`config.mk`:
```
export PLATFORM = ihp-sg13g2
export DESIGN_NAME = max_exp_stream
export DESIGN_NICKNAME = d
export VERILOG_FILES = /design/src/rtl/max_exp_stream.sv
export SDC_FILE = /design/constraint.sdc
export NUM_CORES = 1
export LEC_CHECK = 0
export ABC_AREA = 1
export BUFFER_PORTS_ARGS = -buffer_cell sg13g2_buf_4
export CAP_MARGIN = 15
export CORE_AREA = 22 22 190 193
export DETAILED_ROUTE_END_ITERATION = 12
export DIE_AREA = 0 0 212 215
export PLACE_DENSITY = 0.59
export RECOVER_POWER = 100
export SYNTH_ARGS = -nofsm -noshare
export SYNTH_HDL_FRONTEND = slang
export SYNTH_SLANG_ARGS = --single-unit
```
`constraint.sdc`:
```
create_clock -name clk -period 3.9 [get_ports clk]
set_clock_uncertainty 0.05 [all_clocks]
set_input_delay 0.585 -clock clk [delete_from_list [all_inputs] [get_ports clk]]
set_output_delay 0.585 -clock clk [all_outputs]
set_load 0.005 [all_outputs]
```
`src/rtl/max_exp_stream.sv`:
```
// Streaming max-exponent finder: input capture, registered compare tree, cross-beat accumulator.
// Latency 2 cycles from closing beat to result; all stages freeze while a result is stalled.
module max_exp_stream #(
   parameter int EXP_W     = 6,
   parameter int LANES     = 9,
   parameter int MAX_BEATS = 16,
   localparam int LANE_W   = $clog2(LANES),
   localparam int BEAT_W   = $clog2(MAX_BEATS)
) (
   input  logic                     clk,
   input  logic                     rst,
   input  logic                     in_valid,
   output logic                     in_ready,
   input  logic                     in_last,
   input  logic [LANES-1:0]         in_skip,
   input  logic [LANES*EXP_W-1:0]   in_exp,
   output logic                     out_valid,
   input  logic                     out_ready,
   output logic [EXP_W-1:0]         out_max_exp,
   output logic [LANE_W-1:0]        out_lane,
   output logic [BEAT_W-1:0]        out_beat,
   output logic                     out_all_skip,
   output logic                     out_overflow
);

   localparam int NP = 1 << LANE_W;

   // Heap-ordered tree; the right child wins only when strictly greater, so ties go to the lower lane.
   function automatic logic [LANE_W+EXP_W-1:0] f_tree(input logic [LANES*EXP_W-1:0] v);
      logic [NP*EXP_W-1:0] vp;
      logic [EXP_W-1:0]    m [2*NP-1];
      logic [LANE_W-1:0]   l [2*NP-1];
      vp = '0;
      vp[LANES*EXP_W-1:0] = v;
      for (int i = 0; i < NP; i++) begin
         m[NP-1+i] = vp[i*EXP_W +: EXP_W];
         l[NP-1+i] = LANE_W'(i);
      end
      for (int k = NP-2; k >= 0; k--) begin
         if (m[2*k+2] > m[2*k+1]) begin
            m[k] = m[2*k+2];
            l[k] = l[2*k+2];
         end else begin
            m[k] = m[2*k+1];
            l[k] = l[2*k+1];
         end
      end
      return {l[0], m[0]};
   endfunction

   logic                   w_adv;
   logic [LANES*EXP_W-1:0] w_vin;
   logic [LANE_W+EXP_W-1:0] w_tree;

   logic [LANES*EXP_W-1:0] r_v;
   logic                   r_s_vld, r_s_any, r_s_last;

   logic [EXP_W-1:0]       r_a_max;
   logic [LANE_W-1:0]      r_a_lane;
   logic                   r_a_vld, r_a_any, r_a_last;

   logic [EXP_W-1:0]       r_acc_max;
   logic [LANE_W-1:0]      r_acc_lane;
   logic [BEAT_W-1:0]      r_acc_beat;
   logic [BEAT_W-1:0]      r_b;
   logic                   r_acc_any, r_acc_empty;

   logic                   r_out_valid, r_out_all_skip, r_out_overflow;
   logic [EXP_W-1:0]       r_out_max;
   logic [LANE_W-1:0]      r_out_lane;
   logic [BEAT_W-1:0]      r_out_beat;

   logic                   w_b_end, w_close, w_take;
   logic [EXP_W-1:0]       w_m_max;
   logic [LANE_W-1:0]      w_m_lane;
   logic [BEAT_W-1:0]      w_m_beat;

   assign w_adv    = !r_out_valid || out_ready;
   assign in_ready = !rst && w_adv;

   always_comb begin
      w_vin = '0;
      for (int i = 0; i < LANES; i++) begin
         w_vin[i*EXP_W +: EXP_W] = in_skip[i] ? '0 : in_exp[i*EXP_W +: EXP_W];
      end
   end

   assign w_tree = f_tree(r_v);

   always_ff @(posedge clk) begin
      if (rst) begin
         r_s_vld <= 1'b0;
         r_a_vld <= 1'b0;
      end else if (w_adv) begin
         r_s_vld <= in_valid;
         if (in_valid) begin
            r_v      <= w_vin;
            r_s_any  <= |(~in_skip);
            r_s_last <= in_last;
         end
         r_a_vld <= r_s_vld;
         if (r_s_vld) begin
            {r_a_lane, r_a_max} <= w_tree;
            r_a_any             <= r_s_any;
            r_a_last            <= r_s_last;
         end
      end
   end

   // A later beat replaces the running best only when strictly larger, keeping the earliest beat on ties.
   assign w_b_end  = (r_b == BEAT_W'(MAX_BEATS-1));
   assign w_close  = r_a_vld && (r_a_last || w_b_end);
   assign w_take   = r_acc_empty || (r_a_max > r_acc_max);
   assign w_m_max  = w_take ? r_a_max  : r_acc_max;
   assign w_m_lane = w_take ? r_a_lane : r_acc_lane;
   assign w_m_beat = w_take ? r_b      : r_acc_beat;

   always_ff @(posedge clk) begin
      if (rst) begin
         r_b            <= '0;
         r_acc_empty    <= 1'b1;
         r_acc_any      <= 1'b0;
         r_acc_max      <= '0;
         r_acc_lane     <= '0;
         r_acc_beat     <= '0;
         r_out_valid    <= 1'b0;
         r_out_max      <= '0;
         r_out_lane     <= '0;
         r_out_beat     <= '0;
         r_out_all_skip <= 1'b0;
         r_out_overflow <= 1'b0;
      end else if (w_adv) begin
         r_out_valid <= w_close;
         if (w_close) begin
            r_out_max      <= w_m_max;
            r_out_lane     <= w_m_lane;
            r_out_beat     <= w_m_beat;
            r_out_all_skip <= !(r_acc_any || r_a_any);
            r_out_overflow <= w_b_end && !r_a_last;
            r_b            <= '0;
            r_acc_empty    <= 1'b1;
            r_acc_any      <= 1'b0;
         end else if (r_a_vld) begin
            r_acc_max   <= w_m_max;
            r_acc_lane  <= w_m_lane;
            r_acc_beat  <= w_m_beat;
            r_acc_any   <= r_acc_any || r_a_any;
            r_b         <= r_b + 1'b1;
            r_acc_empty <= 1'b0;
         end
      end
   end

   assign out_valid    = r_out_valid;
   assign out_max_exp  = r_out_max;
   assign out_lane     = r_out_lane;
   assign out_beat     = r_out_beat;
   assign out_all_skip = r_out_all_skip;
   assign out_overflow = r_out_overflow;

endmodule

```
==> results, run 1 <==
- The library cell used as clock root buffer is sg13g2_buf_8.
- In this run, post-CTS repair resized a total of 0 instances.
- The hold buffer count at CTS is 0.
- The data arrival time at the worst-slack endpoint is 3.41 ns.
- The count of inserted antenna diode cells is 0.
- Buffers placed on the I/O ports in this run total 85.
- The launch instance of the worst register-to-register path is r_v[43].
- The share of the core filled with cells is 0.479.
- The die outline area is 0.0456 mm^2.
- sg13g2_dfrbpq_1 takes more of the synthesized area than any other cell.
- The maximum ir drop on the vdd rail is 0.0103 V.
- The share of the Yosys chip area taken by registers is 0.485.
- Setup repair after global routing left no endpoint under its margin.
- The detailed-router iteration count before antenna repair is 4.
- The placeable core region is 0.0285 mm^2.
- The number of antenna violations at the first check in global routing was 0.
- The via count of the first global-routing pass is 5,332.
- Across the run, the number of max-cap violations was 0.
- The initial cell density of the core is 0.380.
- The worst setup path is captured at a flop.
- In this run the worst hold path is classified as reg -> reg.
- The H-tree was split into 4 levels.
- Of all nets on the critical path, the largest fanout is 8.
- The growth of design area from synthesis to finish is 26.1%.
- The longest clock path from root to sink contains 2 buffers.
- The aggregate global-route resource usage is 0.0612.
- The critical path launch point type is a flop.
- The number of pins with negative max-slew slack in the final report is 0.
- The setup path with the least slack is of type reg -> reg.
- Dividing the detail-routed wire length by the instance count gives 19.9 um.
- The congestion estimate from routability-driven global placement came to 0.527.
- The first global-routing pass estimated 32,000 um of wire.
- The total I/O pin count is 86.
- The most common flop cell mapped by yosys is sg13g2_dfrbpq_1.
- The final hold violation count came to 0.
- The average footprint of a synthesized cell is 13.9 um^2.
- Summing all non-filler instances in the final layout gives an area of 0.0136 mm^2.
- Detailed placement finished with a half-perimeter wire length of 16,500 um.
- For this block, the initial DRC count from the detailed router was 198.
- The source-to-sink clock delay at the later pin of the worst-skew pair is 0.30 ns.
- The routed layout has 5,167 vias.
- Measured along the x axis, the die boundary spans 212 um.
- The final setup violation count is 0.
- Adding up every negative setup slack in the final design gives 0 ns.
- After the flow finishes, the layout carries non-filler instances totaling 1,001.
- TritonCTS built the clock tree.
- The CTS buffer count is 17.
- The share of synthesized area in the top cell type comes to 0.485.
- STA puts the critical path data required time at 4.03 ns.
- Global routing finished with a remaining overflow of 0.
- Across all hold checks on the routed design, the worst slack comes to 0.230 ns.
- The leakage power figure is 989 nW.
- The maximum single-stage delay on the critical path is 0.24 ns.
- The max-fanout violation count is 1.
- For this floorplan the total number of well-tap instances is 0.
- Summed over all layers, the routed wires come to 19,900 um.
- The clock input transition at the sequential cells of the worst setup and hold paths is 0.03 ns.
- Counting every instance in the synthesized netlist gives 777.
- Entering global routing, the biggest net connects 17 pins.
- For this run, the post-layout net count is 1,066.
- Once detail routing completed, the nets flagged for antenna violations numbered 0.
- For the pin with the worst max-slew slack, the measured transition is 0.268 ns.
- The setup slack after placement is 0.819 ns.
- The floorplan step set the die height to 215 um.
- The max-slew headroom at the worst pin is 0.893.
- In this run, synthesis produced a sequential element count of 107.
- The fraction of layout cells with a size suffix above 1 is 0.150.
- The startpoint of the worst setup timing path is r_v[43].
- For this run, design rule violations remaining after detail routing come to 0.
- The cell that appears most often on the critical path is sg13g2_nand2_2.
- The count of standard-cell rows is 45.
- Among all stages on the critical path, the largest delay is contributed by sg13g2_o21ai_1.
- The post-route clock period utilization is 0.841.
- Subtracting the final worst setup slack from the clock period gives 3.28 ns.
- In this run the most critical hold path is launched from out_beat[3].
- The tree built by TritonCTS fans out to 107 sinks.
- After clock tree synthesis, the setup repair step added 0 buffers.
- The run finished, with violations left.
- The number of different library cells used by synthesis comes to 29.
- The design draws 3.51 mW.
- The number of placed instances, taps included, is 979.
- Ranked by total cell area, the synthesized netlist is headed by sg13g2_dfrbpq_1 48%, sg13g2_o21ai_1 10%, sg13g2_nand2_1 9.2%.
- The area of the mapped netlist is 0.0108 mm^2.
- The slack of the critical path is 0.622 ns.
- The post-place instance area is 0.0129 mm^2.
- In the routed layout, each cell is associated on average with a via count of 5.16.
- Derived from the worst setup path, the maximum achievable clock frequency is 305 MHz.
- The count of yosys warnings during synthesis is 1.
- Dividing total power by cell area gives a power density of 257 mW/mm^2.
- The final reports fail on max-fanout violations.
-- synth_stat cells (2+ instances only) --
cell / n
sg13g2_inv_4: 9
sg13g2_nor2b_2: 2
sg13g2_buf_8: 2
sg13g2_dfrbpq_1: 107
sg13g2_nand3b_1: 2
sg13g2_inv_1: 94
sg13g2_nor3_1: 6
sg13g2_a21oi_2: 3
sg13g2_nor2_1: 52
sg13g2_buf_1: 22
sg13g2_inv_2: 3
sg13g2_o21ai_1: 120
sg13g2_a21oi_1: 27
sg13g2_nand2_2: 45
sg13g2_nor2_2: 6
sg13g2_nand3_1: 96
sg13g2_nor2b_1: 6
sg13g2_a22oi_1: 17
sg13g2_nand2_1: 137
sg13g2_nand2b_1: 12
-- cell families after synthesis --
group / count (synthesis) / share of synthesized area
AND/OR/NAND/NOR: 369 / 0.289
AO/OA/AOI/OAI: 168 / 0.146
buffers and inverters: 130 / 0.0775
flip-flops: 107 / 0.485
XOR/XNOR: 1 / 0.00134
multiplexers: 1 / 0.00168
other: 1 / 0.000671
-- critical path, delay by kind of cell (launching register included) --
family	cells	cell delay [ns]
XOR/XNOR	1	0.11
AND/OR/NAND/NOR	27	2.15
AO/OA/AOI/OAI	2	0.33
flip-flops	1	0.22
buffers and inverters	2	0.30
-- per-layer routing --
| layer | global-route usage | up-vias | share of wire | wire length (um) |
|---|---|---|---|---|
| Metal1 | - | 2967 | - | - |
| Metal2 | 0.153 | 2157 | 0.55 | 10900 |
| Metal3 | 0.0980 | 43 | 0.44 | 8840 |
| Metal4 | 0 | 0 | 0.010 | 202 |
| Metal5 | 0 | - | 0 | 0 |
-- final cells by class --
| cell class | count | area (um^2) |
|---|---|---|
| multi-input combinational | 539 | 4720 |
| timing repair buffer | 120 | 1490 |
| clock buffer | 17 | 749 |
| clock inverter | 5 | 27.2 |
| tie | 107 | 777 |
| inverter | 106 | 631 |
| sequential | 107 | 5240 |
| fill | 1763 | 14900 |
-- cell usage in the layout (no fill, tap or decap), types with 9 or more instances in the layout --
master	netlist	final
sg13g2_nand2b_1	12	12
sg13g2_dlygate4sd2_1	0	19
sg13g2_nand2_1	137	139
sg13g2_nand3_1	96	96
sg13g2_buf_4	0	66
sg13g2_tiehi	1	107
sg13g2_o21ai_1	120	120
sg13g2_a22oi_1	17	17
sg13g2_nor2_1	52	52
sg13g2_nand2_2	45	43
sg13g2_buf_16	0	16
sg13g2_inv_4	9	9
sg13g2_dfrbpq_1	107	107
sg13g2_a21oi_1	27	27
sg13g2_buf_1	22	35
sg13g2_inv_1	94	99
-- power breakdown --
part,internal (mW),switching (mW),total [mW]
Sequential,1.64,0.0492,1.69
Clock,0.618,0.320,0.939
Combinational,0.339,0.538,0.877
Total,2.60,0.907,3.51
-- state kept, by name, indices dropped and copies added, names as in the netlist, 4 cells and up --
name	flops
r_a_max	6
out_max_exp	6
out_lane	4
r_v	54
r_b	4
r_acc_lane	4
r_a_lane	4
r_acc_beat	4
r_acc_max	6
out_beat	4
-- path summary, 6_finish.rpt --
| check | endpoint | slack, ns | cells past startpoint |
|---|---|---|---|
| setup / recovery | r_a_max[4] | 0.62 | 32 |
| hold / removal | out_beat[3] | 0.23 | 2 |
| setup reg to reg | r_a_max[4] | 0.62 | 32 |
| hold reg to reg | out_beat[3] | 0.23 | 2 |
(Power assumes the default switching activity.)
==> inputs of run 2 (changes only) <==
PLACE_DENSITY = 0.61   (was 0.59)
clock period = 3 ns   (was 3.9 ns; I/O delays follow)
==> results, run 2 (synthesis gave the netlist of run 1 again) <==
- The flow ran to the end, but the final reports show violations.
- The checks that failed: max-fanout violations.
- The deepest level of the CTS H-tree is 4 (unchanged).
- The count of buffers inserted at the top-level ports is 85 (unchanged).
- The top cell types in the final layout, fill and taps aside, are 123 x sg13g2_nand2_1, 120 x sg13g2_o21ai_1, 107 x sg13g2_tiehi.
- STA classifies the critical path endpoint as a flop.
- The post-layout net count is 1,099 (+3.1%).
- The amount of wire on Metal3 after detailed routing is 8870 um (+0.28%).
- The critical path's most frequent cell is sg13g2_nand2_2.
- The tap cell count came to 0 (unchanged).
- The number of filler cells placed in the layout is 1,744 (-1.1%).
- The share of the core filled with cells is 0.493 (+0.0141).
- The timing-limited maximum frequency was 354 MHz (+16%).
- The wire length on Metal4 is 245 um (+21%).
- The areal power density over the cells came to 337 mW/mm^2 (+31%).
- The maximum ir drop on the vdd rail was 0.0114 V (+10%).
- The final hold violation count is 0 (unchanged).
- The post-route minimum period is 2.83 ns (-0.450 ns).
- The worst min-delay path class is reg -> reg.
- The required time of the critical path is 3.12 ns (-0.91 ns).
- The number of buffers on the longest clock path came to 2 (unchanged).
- The count of maximum capacitance violations is 0 (unchanged).
- The data arrival time at the worst-slack endpoint is 2.95 ns (-0.46 ns).
- The remaining number of nets flagged by the antenna check after routing came to 0 (unchanged).
- The number of DRC markers after the initial detailed-route iteration is 137 (-31%).
- The total number of vias is 5,268 (+2.0%).
- The routed length per placed instance came to 19.6 um (-1.6%).
- The max-slew headroom at the worst pin was 0.864 (-0.0288).
- The cell type of the slowest stage on the worst timing path is sg13g2_o21ai_1.
- The maximum single-stage delay on the critical path is 0.23 ns (about the same).
- Leaving out fill and tap cells, the most frequent cell in the layout is sg13g2_nand2_1.
- The number of antenna violations at the first check in global routing is 0 (unchanged).
- The number of DRC violations after detailed routing is 0 (unchanged).
- The CTS sink count is 107 (unchanged).
- Setup repair after global routing could not meet its margin everywhere.
- The leakage power figure came to 969 nW (-1.9%).
- The floorplan die width is 212 um (unchanged).
- The total I/O pin count is 86 (unchanged).
- The sum of buffers and inverters on the critical path is 2 (unchanged).
- STA classifies the critical path startpoint as a flop.
- The source-to-sink clock delay at the later pin of the worst-skew pair is 0.30 ns (about the same).
- The final weighted congestion in routability-driven placement is 0.539 (+2.2%).
- The reg-to-reg setup timing slack came to 0.17 ns (-0.45 ns).
- The setup TNS after final layout is 0 ns (unchanged).
- The wire length after detailed routing is 20,300 um (+1.6%).
- The die outline area came to 0.0456 mm^2 (unchanged).
- The critical path class is reg -> reg.
- The initial cell density of the core is 0.380 (unchanged).
- The library cell used as clock root buffer is sg13g2_buf_8.
- The transition time at the pin with the least slew margin is 0.340 ns (+0.0721 ns).
- The cell family contributing the most delay on the critical path is simple AND/OR/NAND/NOR gates.
- The critical-path maximum fanout is 8 (unchanged).
- The aggregate global-route resource usage is 0.0608 (-0.000410).
- The detailed-router iteration count before antenna repair is 4 (unchanged).
- The via count of the first global-routing pass is 5,339 (+0.13%).
- The max-fanout violation count is 1 (unchanged).
- The growth of design area from synthesis to finish is 29.8%.
- The largest net degree at the start of global routing is 17 (unchanged).
- The per-cell via count in the routed design is 5.09 (-1.3%).
- TritonCTS built the clock tree.
- The CTS buffer count is 17 (unchanged).
- The height of the die is 215 um (unchanged).
- The register bank with the most flops is r_v.
- The post-route clock period utilization came to 0.943 (+0.102).
- The Metal2 wire length came to 11,200 um (+2.3%).
- The final global-route overflow total came to 0 (unchanged).
- The detailed-placement wirelength estimate is 16,300 um (-1.3%).
- The wire length of the first global-routing pass is 32,000 um (about the same).
- The count of standard-cell rows is 45 (unchanged).
- The final hold slack is 0.232 ns (+0.00257 ns).
- The clock input transition at the sequential cells of the worst setup and hold paths came to 0.03 ns (about the same).
- The final setup violation count is 0 (unchanged).
- The number of flip-flops under the largest register name came to 54 (unchanged).
- The placeable core region is 0.0285 mm^2 (unchanged).
- The number of pins with negative max-slew slack in the final report came to 0 (unchanged).
- The count of inserted antenna diode cells is 0 (unchanged).
- The fraction of layout cells with a size suffix above 1 is 0.185 (+0.0349).
## run 2: repair_timing
| item | CTS | global route |
|---|---|---|
| endpoints found under the setup margin | 0 | 9 |
| resized for setup | 0 | 39 |
| setup buffers | 0 | 33 |
| hold buffers | 0 | 0 |
## run 2: power breakdown
part	switching (mW)	total (mW)	internal, mW
sequential	0.0632	2.20	2.14
clock	0.407	1.21	0.804
combinational	0.768	1.31	0.545
total	1.24	4.73	3.49
## run 2: layer usage
metal | GRT usage | up-vias | share of wire
Metal3 | 0.0981 | 51 | 0.44
Metal2 | 0.150 | 2181 | 0.55
Metal5 | 0 | - | 0.00035
Metal4 | 0.000797 | 2 | 0.012
Metal1 | - | 3034 | -
## run 2: final timing paths
| path | startpoint | end | cells past startpoint |
|---|---|---|---|
| worst max-delay path | r_v[8] | r_a_lane[3] | 29 |
| worst min register to register | out_max_exp[1] | out_max_exp[1] | 2 |
| worst max register to register | r_v[8] | r_a_lane[3] | 29 |
| worst min-delay path | out_max_exp[1] | out_max_exp[1] | 2 |
## run 2: metrics by stage
stage / power (mW) / cells / cell area, um^2 / setup WS (ns)
CTS: 4.59 / 1001 / 13600 / 0.0412
floorplan: 3.11 / 883 / 11600 / 0.571
global route: 4.98 / 1034 / 14000 / -0.0731
global placement: 3.35 / 979 / 12900 / 0.0910
finish: 4.73 / 1034 / 14000 / 0.172
detailed placement: 3.36 / 979 / 12900 / 0.0758
## run 2: layout make-up
class,count,area (um^2),area share
flip-flops and latches,107,5260,0.375
inverters,106,633,0.0451
repair buffers,153,1770,0.126
clock buffers,17,749,0.0534
clock inverters,5,27.2,0.00194
multi-input cells,539,4830,0.344
tie cells,107,777,0.0553
## run 2: worst reg2reg max path, delay by kind of cell (launching register included)
kind,cells,stage delay (ns)
AND/OR/NAND/NOR,23,1.73
AO/OA/AOI/OAI,4,0.48
flip-flops,1,0.22
buffers and inverters,2,0.22
==> inputs of run 3 (changes only) <==
PLACE_DENSITY = default   (was 0.61)
TNS_END_PERCENT = 10   (was default)
==> results, run 3 (synthesis gave the netlist of run 1 again) <==
- The run finished, with violations left.
- The checks that failed: max-fanout violations.
- The count of maximum capacitance violations is 0 (unchanged).
- The detailed-placement wirelength estimate is 16,300 um (-0.11%).
- The number of pins with negative max-slew slack in the final report came to 0 (unchanged).
- The final weighted congestion in routability-driven placement is 0.538 (-0.19%).
- The post-route clock period utilization is 0.965 (+0.0225).
- The final non-filler cell total was 1,043 (+0.87%).
- The height of the die came to 215 um (unchanged).
- The maximum single-stage delay on the critical path was 0.19 ns (-0.04 ns).
- The initial cell density of the core is 0.380 (unchanged).
- The clock input transition at the sequential cells of the worst setup and hold paths came to 0.03 ns (about the same).
- The number of antenna violations at the first check in global routing is 0 (unchanged).
- Setup repair after global routing could not meet its margin everywhere.
- The critical-path maximum fanout is 8 (unchanged).
- The number of flip-flops under the largest register name was 54 (unchanged).
- The count of standard-cell rows came to 45 (unchanged).
- The maximum ir drop on the vdd rail is 0.00822 V (-28%).
- The max-fanout violation count came to 1 (unchanged).
- The transition time at the pin with the least slew margin came to 0.257 ns (-0.0834 ns).
- The top cell types in the final layout, fill and taps aside, are 124 x sg13g2_nand2_1, 120 x sg13g2_o21ai_1, 107 x sg13g2_tiehi.
- The deepest level of the CTS H-tree is 4 (unchanged).
- The aggregate global-route resource usage is 0.0607 (-0.0000863).
- The power share of the clock group is 0.256 (about the same).
- Relative to the synthesized area, the layout overhead comes to 30.2%.
- The required time of the critical path was 3.13 ns (about the same).
- The total I/O pin count is 86 (unchanged).
- The worst setup path is of the reg -> reg kind.
- The areal power density over the cells came to 335 mW/mm^2 (-0.63%).
- The final global-route overflow total is 0 (unchanged).
- The remaining number of nets flagged by the antenna check after routing is 0 (unchanged).
- The number of buffers on the longest clock path is 2 (unchanged).
- The sequential cell fraction of total power is 0.467 (about the same).
- The register bank with the most flops is r_v.
- The post-route minimum period is 2.90 ns (+0.0676 ns).
- The switching power is 1.22 mW (-1.5%).
- The most common cell after layout, fill and taps aside is sg13g2_nand2_1.
- The placeable core region is 0.0285 mm^2 (unchanged).
- The leakage power figure is 970 nW (about the same).
- The floorplan die width is 212 um (unchanged).
- The largest net degree at the start of global routing is 17 (unchanged).
- The source-to-sink clock delay at the later pin of the worst-skew pair is 0.30 ns (about the same).
- The cell type of the slowest stage on the worst timing path is sg13g2_dfrbpq_2.
- The fraction of layout cells with a size suffix above 1 is 0.179 (-0.00543).
- The per-cell via count in the routed design is 5.15 (+1.2%).
- The final hold violation count is 0 (unchanged).
- The critical path capture point type is a flop.
- The number of filler cells placed in the layout came to 1,732 (-0.69%).
- The CTS sink count is 107 (unchanged).
- The critical path's most frequent cell is sg13g2_nand2_2.
- The count of inserted antenna diode cells is 0 (unchanged).
- The data arrival time at the worst-slack endpoint is 3.03 ns (+0.08 ns).
- The post-layout net count came to 1,108 (+0.82%).
- The die outline area is 0.0456 mm^2 (unchanged).
- The number of DRC markers after the initial detailed-route iteration was 203 (+48%).
- The wire length after detailed routing is 20,100 um (-0.88%).
- The final setup violation count is 0 (unchanged).
- The via count of the first global-routing pass is 5,298 (-0.77%).
- The detailed-router iteration count before antenna repair is 4 (unchanged).
- STA classifies the critical path startpoint as a flop.
- The number of placed instances with taps included is 984 (+0.51%).
- The CTS buffer count came to 17 (unchanged).
- The CTS tree is built.
- The min-delay analysis places its worst path in the category reg -> reg.
- The wire length of the first global-routing pass is 31,800 um (-0.58%).
- The max-slew headroom at the worst pin was 0.898 (+0.0333).
- The total number of vias is 5,375 (+2.0%).
- The number of DRC violations after detailed routing is 0 (unchanged).
- The library cell used as clock root buffer is sg13g2_buf_8.
- The switching power as a share of total power was 0.259 (-0.00332).
- The internal cell power is 3.49 mW (+0.17%).
- The count of buffers inserted at the top-level ports was 85 (unchanged).
- The timing-limited maximum frequency is 345 MHz (-2.3%).
- The total power is 4.71 mW (-0.28%).
- The power share of the combinational group is 0.276 (-0.002).
- The routed length per placed instance is 19.3 um (-1.7%).
- The tap cell count is 0 (unchanged).
run 3: worst paths after layout:
check,depth (start not counted),slack [ns],startpoint,endpoint
min,2,0.23,out_max_exp[5],out_max_exp[5]
min reg2reg,2,0.23,out_max_exp[5],out_max_exp[5]
max,32,0.10,r_v[37],r_a_max[2]
max reg2reg,32,0.10,r_v[37],r_a_max[2]
run 3: cell type report:
type / count / area, um^2 / area share
Clock inverter: 5 / 27.2 / 0.00193
Multi-Input combinational cell: 539 / 4800 / 0.341
Tie cell: 107 / 777 / 0.0551
Timing Repair Buffer: 162 / 1840 / 0.131
Clock buffer: 17 / 749 / 0.0532
Inverter: 106 / 631 / 0.0448
Sequential cell: 107 / 5260 / 0.374
run 3: metrics by stage:
stage / util / setup TNS, ns / cell area (um^2) / hold WS (ns) / setup slack, ns
floorplan: - / 0 / 11600 / 0.216 / 0.571
global placement: 0.453 / 0 / 12900 / 0.233 / 0.129
detailed placement: 0.453 / 0 / 12900 / 0.234 / 0.0623
CTS: 0.480 / 0 / 13700 / 0.236 / 0.0583
global route: 0.494 / -0.538 / 14100 / 0.236 / -0.0960
finish: 0.494 / 0 / 14100 / 0.231 / 0.104
run 3: metal layers:
metal   track usage  wire [um]  up-vias
Metal3       0.0984       8850       72
Metal4            0        536        0
Metal2        0.150      10700     2255
Metal1            -          -     3048
Metal5            0          0        -
run 3: timing repair:
action | CTS | global route
hold buffers | 0 | 0
setup buffers | 0 | 37
resized for setup | 0 | 37
endpoints found under the setup margin | 0 | 9
run 3: critical path, delay by kind of cell, from the launching register on:
| kind | cells | cell delay (ns) |
|---|---|---|
| and+or+nand+nor | 22 | 1.49 |
| buffers and inverters | 5 | 0.49 |
| DFF | 1 | 0.19 |
| AOI/OAI and AO/OA | 5 | 0.54 |
run 3: power groups by stage:
| stage | Combinational, mW | Sequential [mW] | Clock (mW) |
|---|---|---|---|
| 6_report | 1.30 | 2.20 | 1.21 |
| 5_1_grt | 1.47 | 2.22 | 1.30 |
| 4_1_cts | 1.14 | 2.20 | 1.24 |
| 3_5_place_dp | 1.14 | 2.22 | 0 |
| 3_3_place_gp | 1.12 | 2.22 | 0 |
| 2_1_floorplan | 0.911 | 2.20 | 0 |
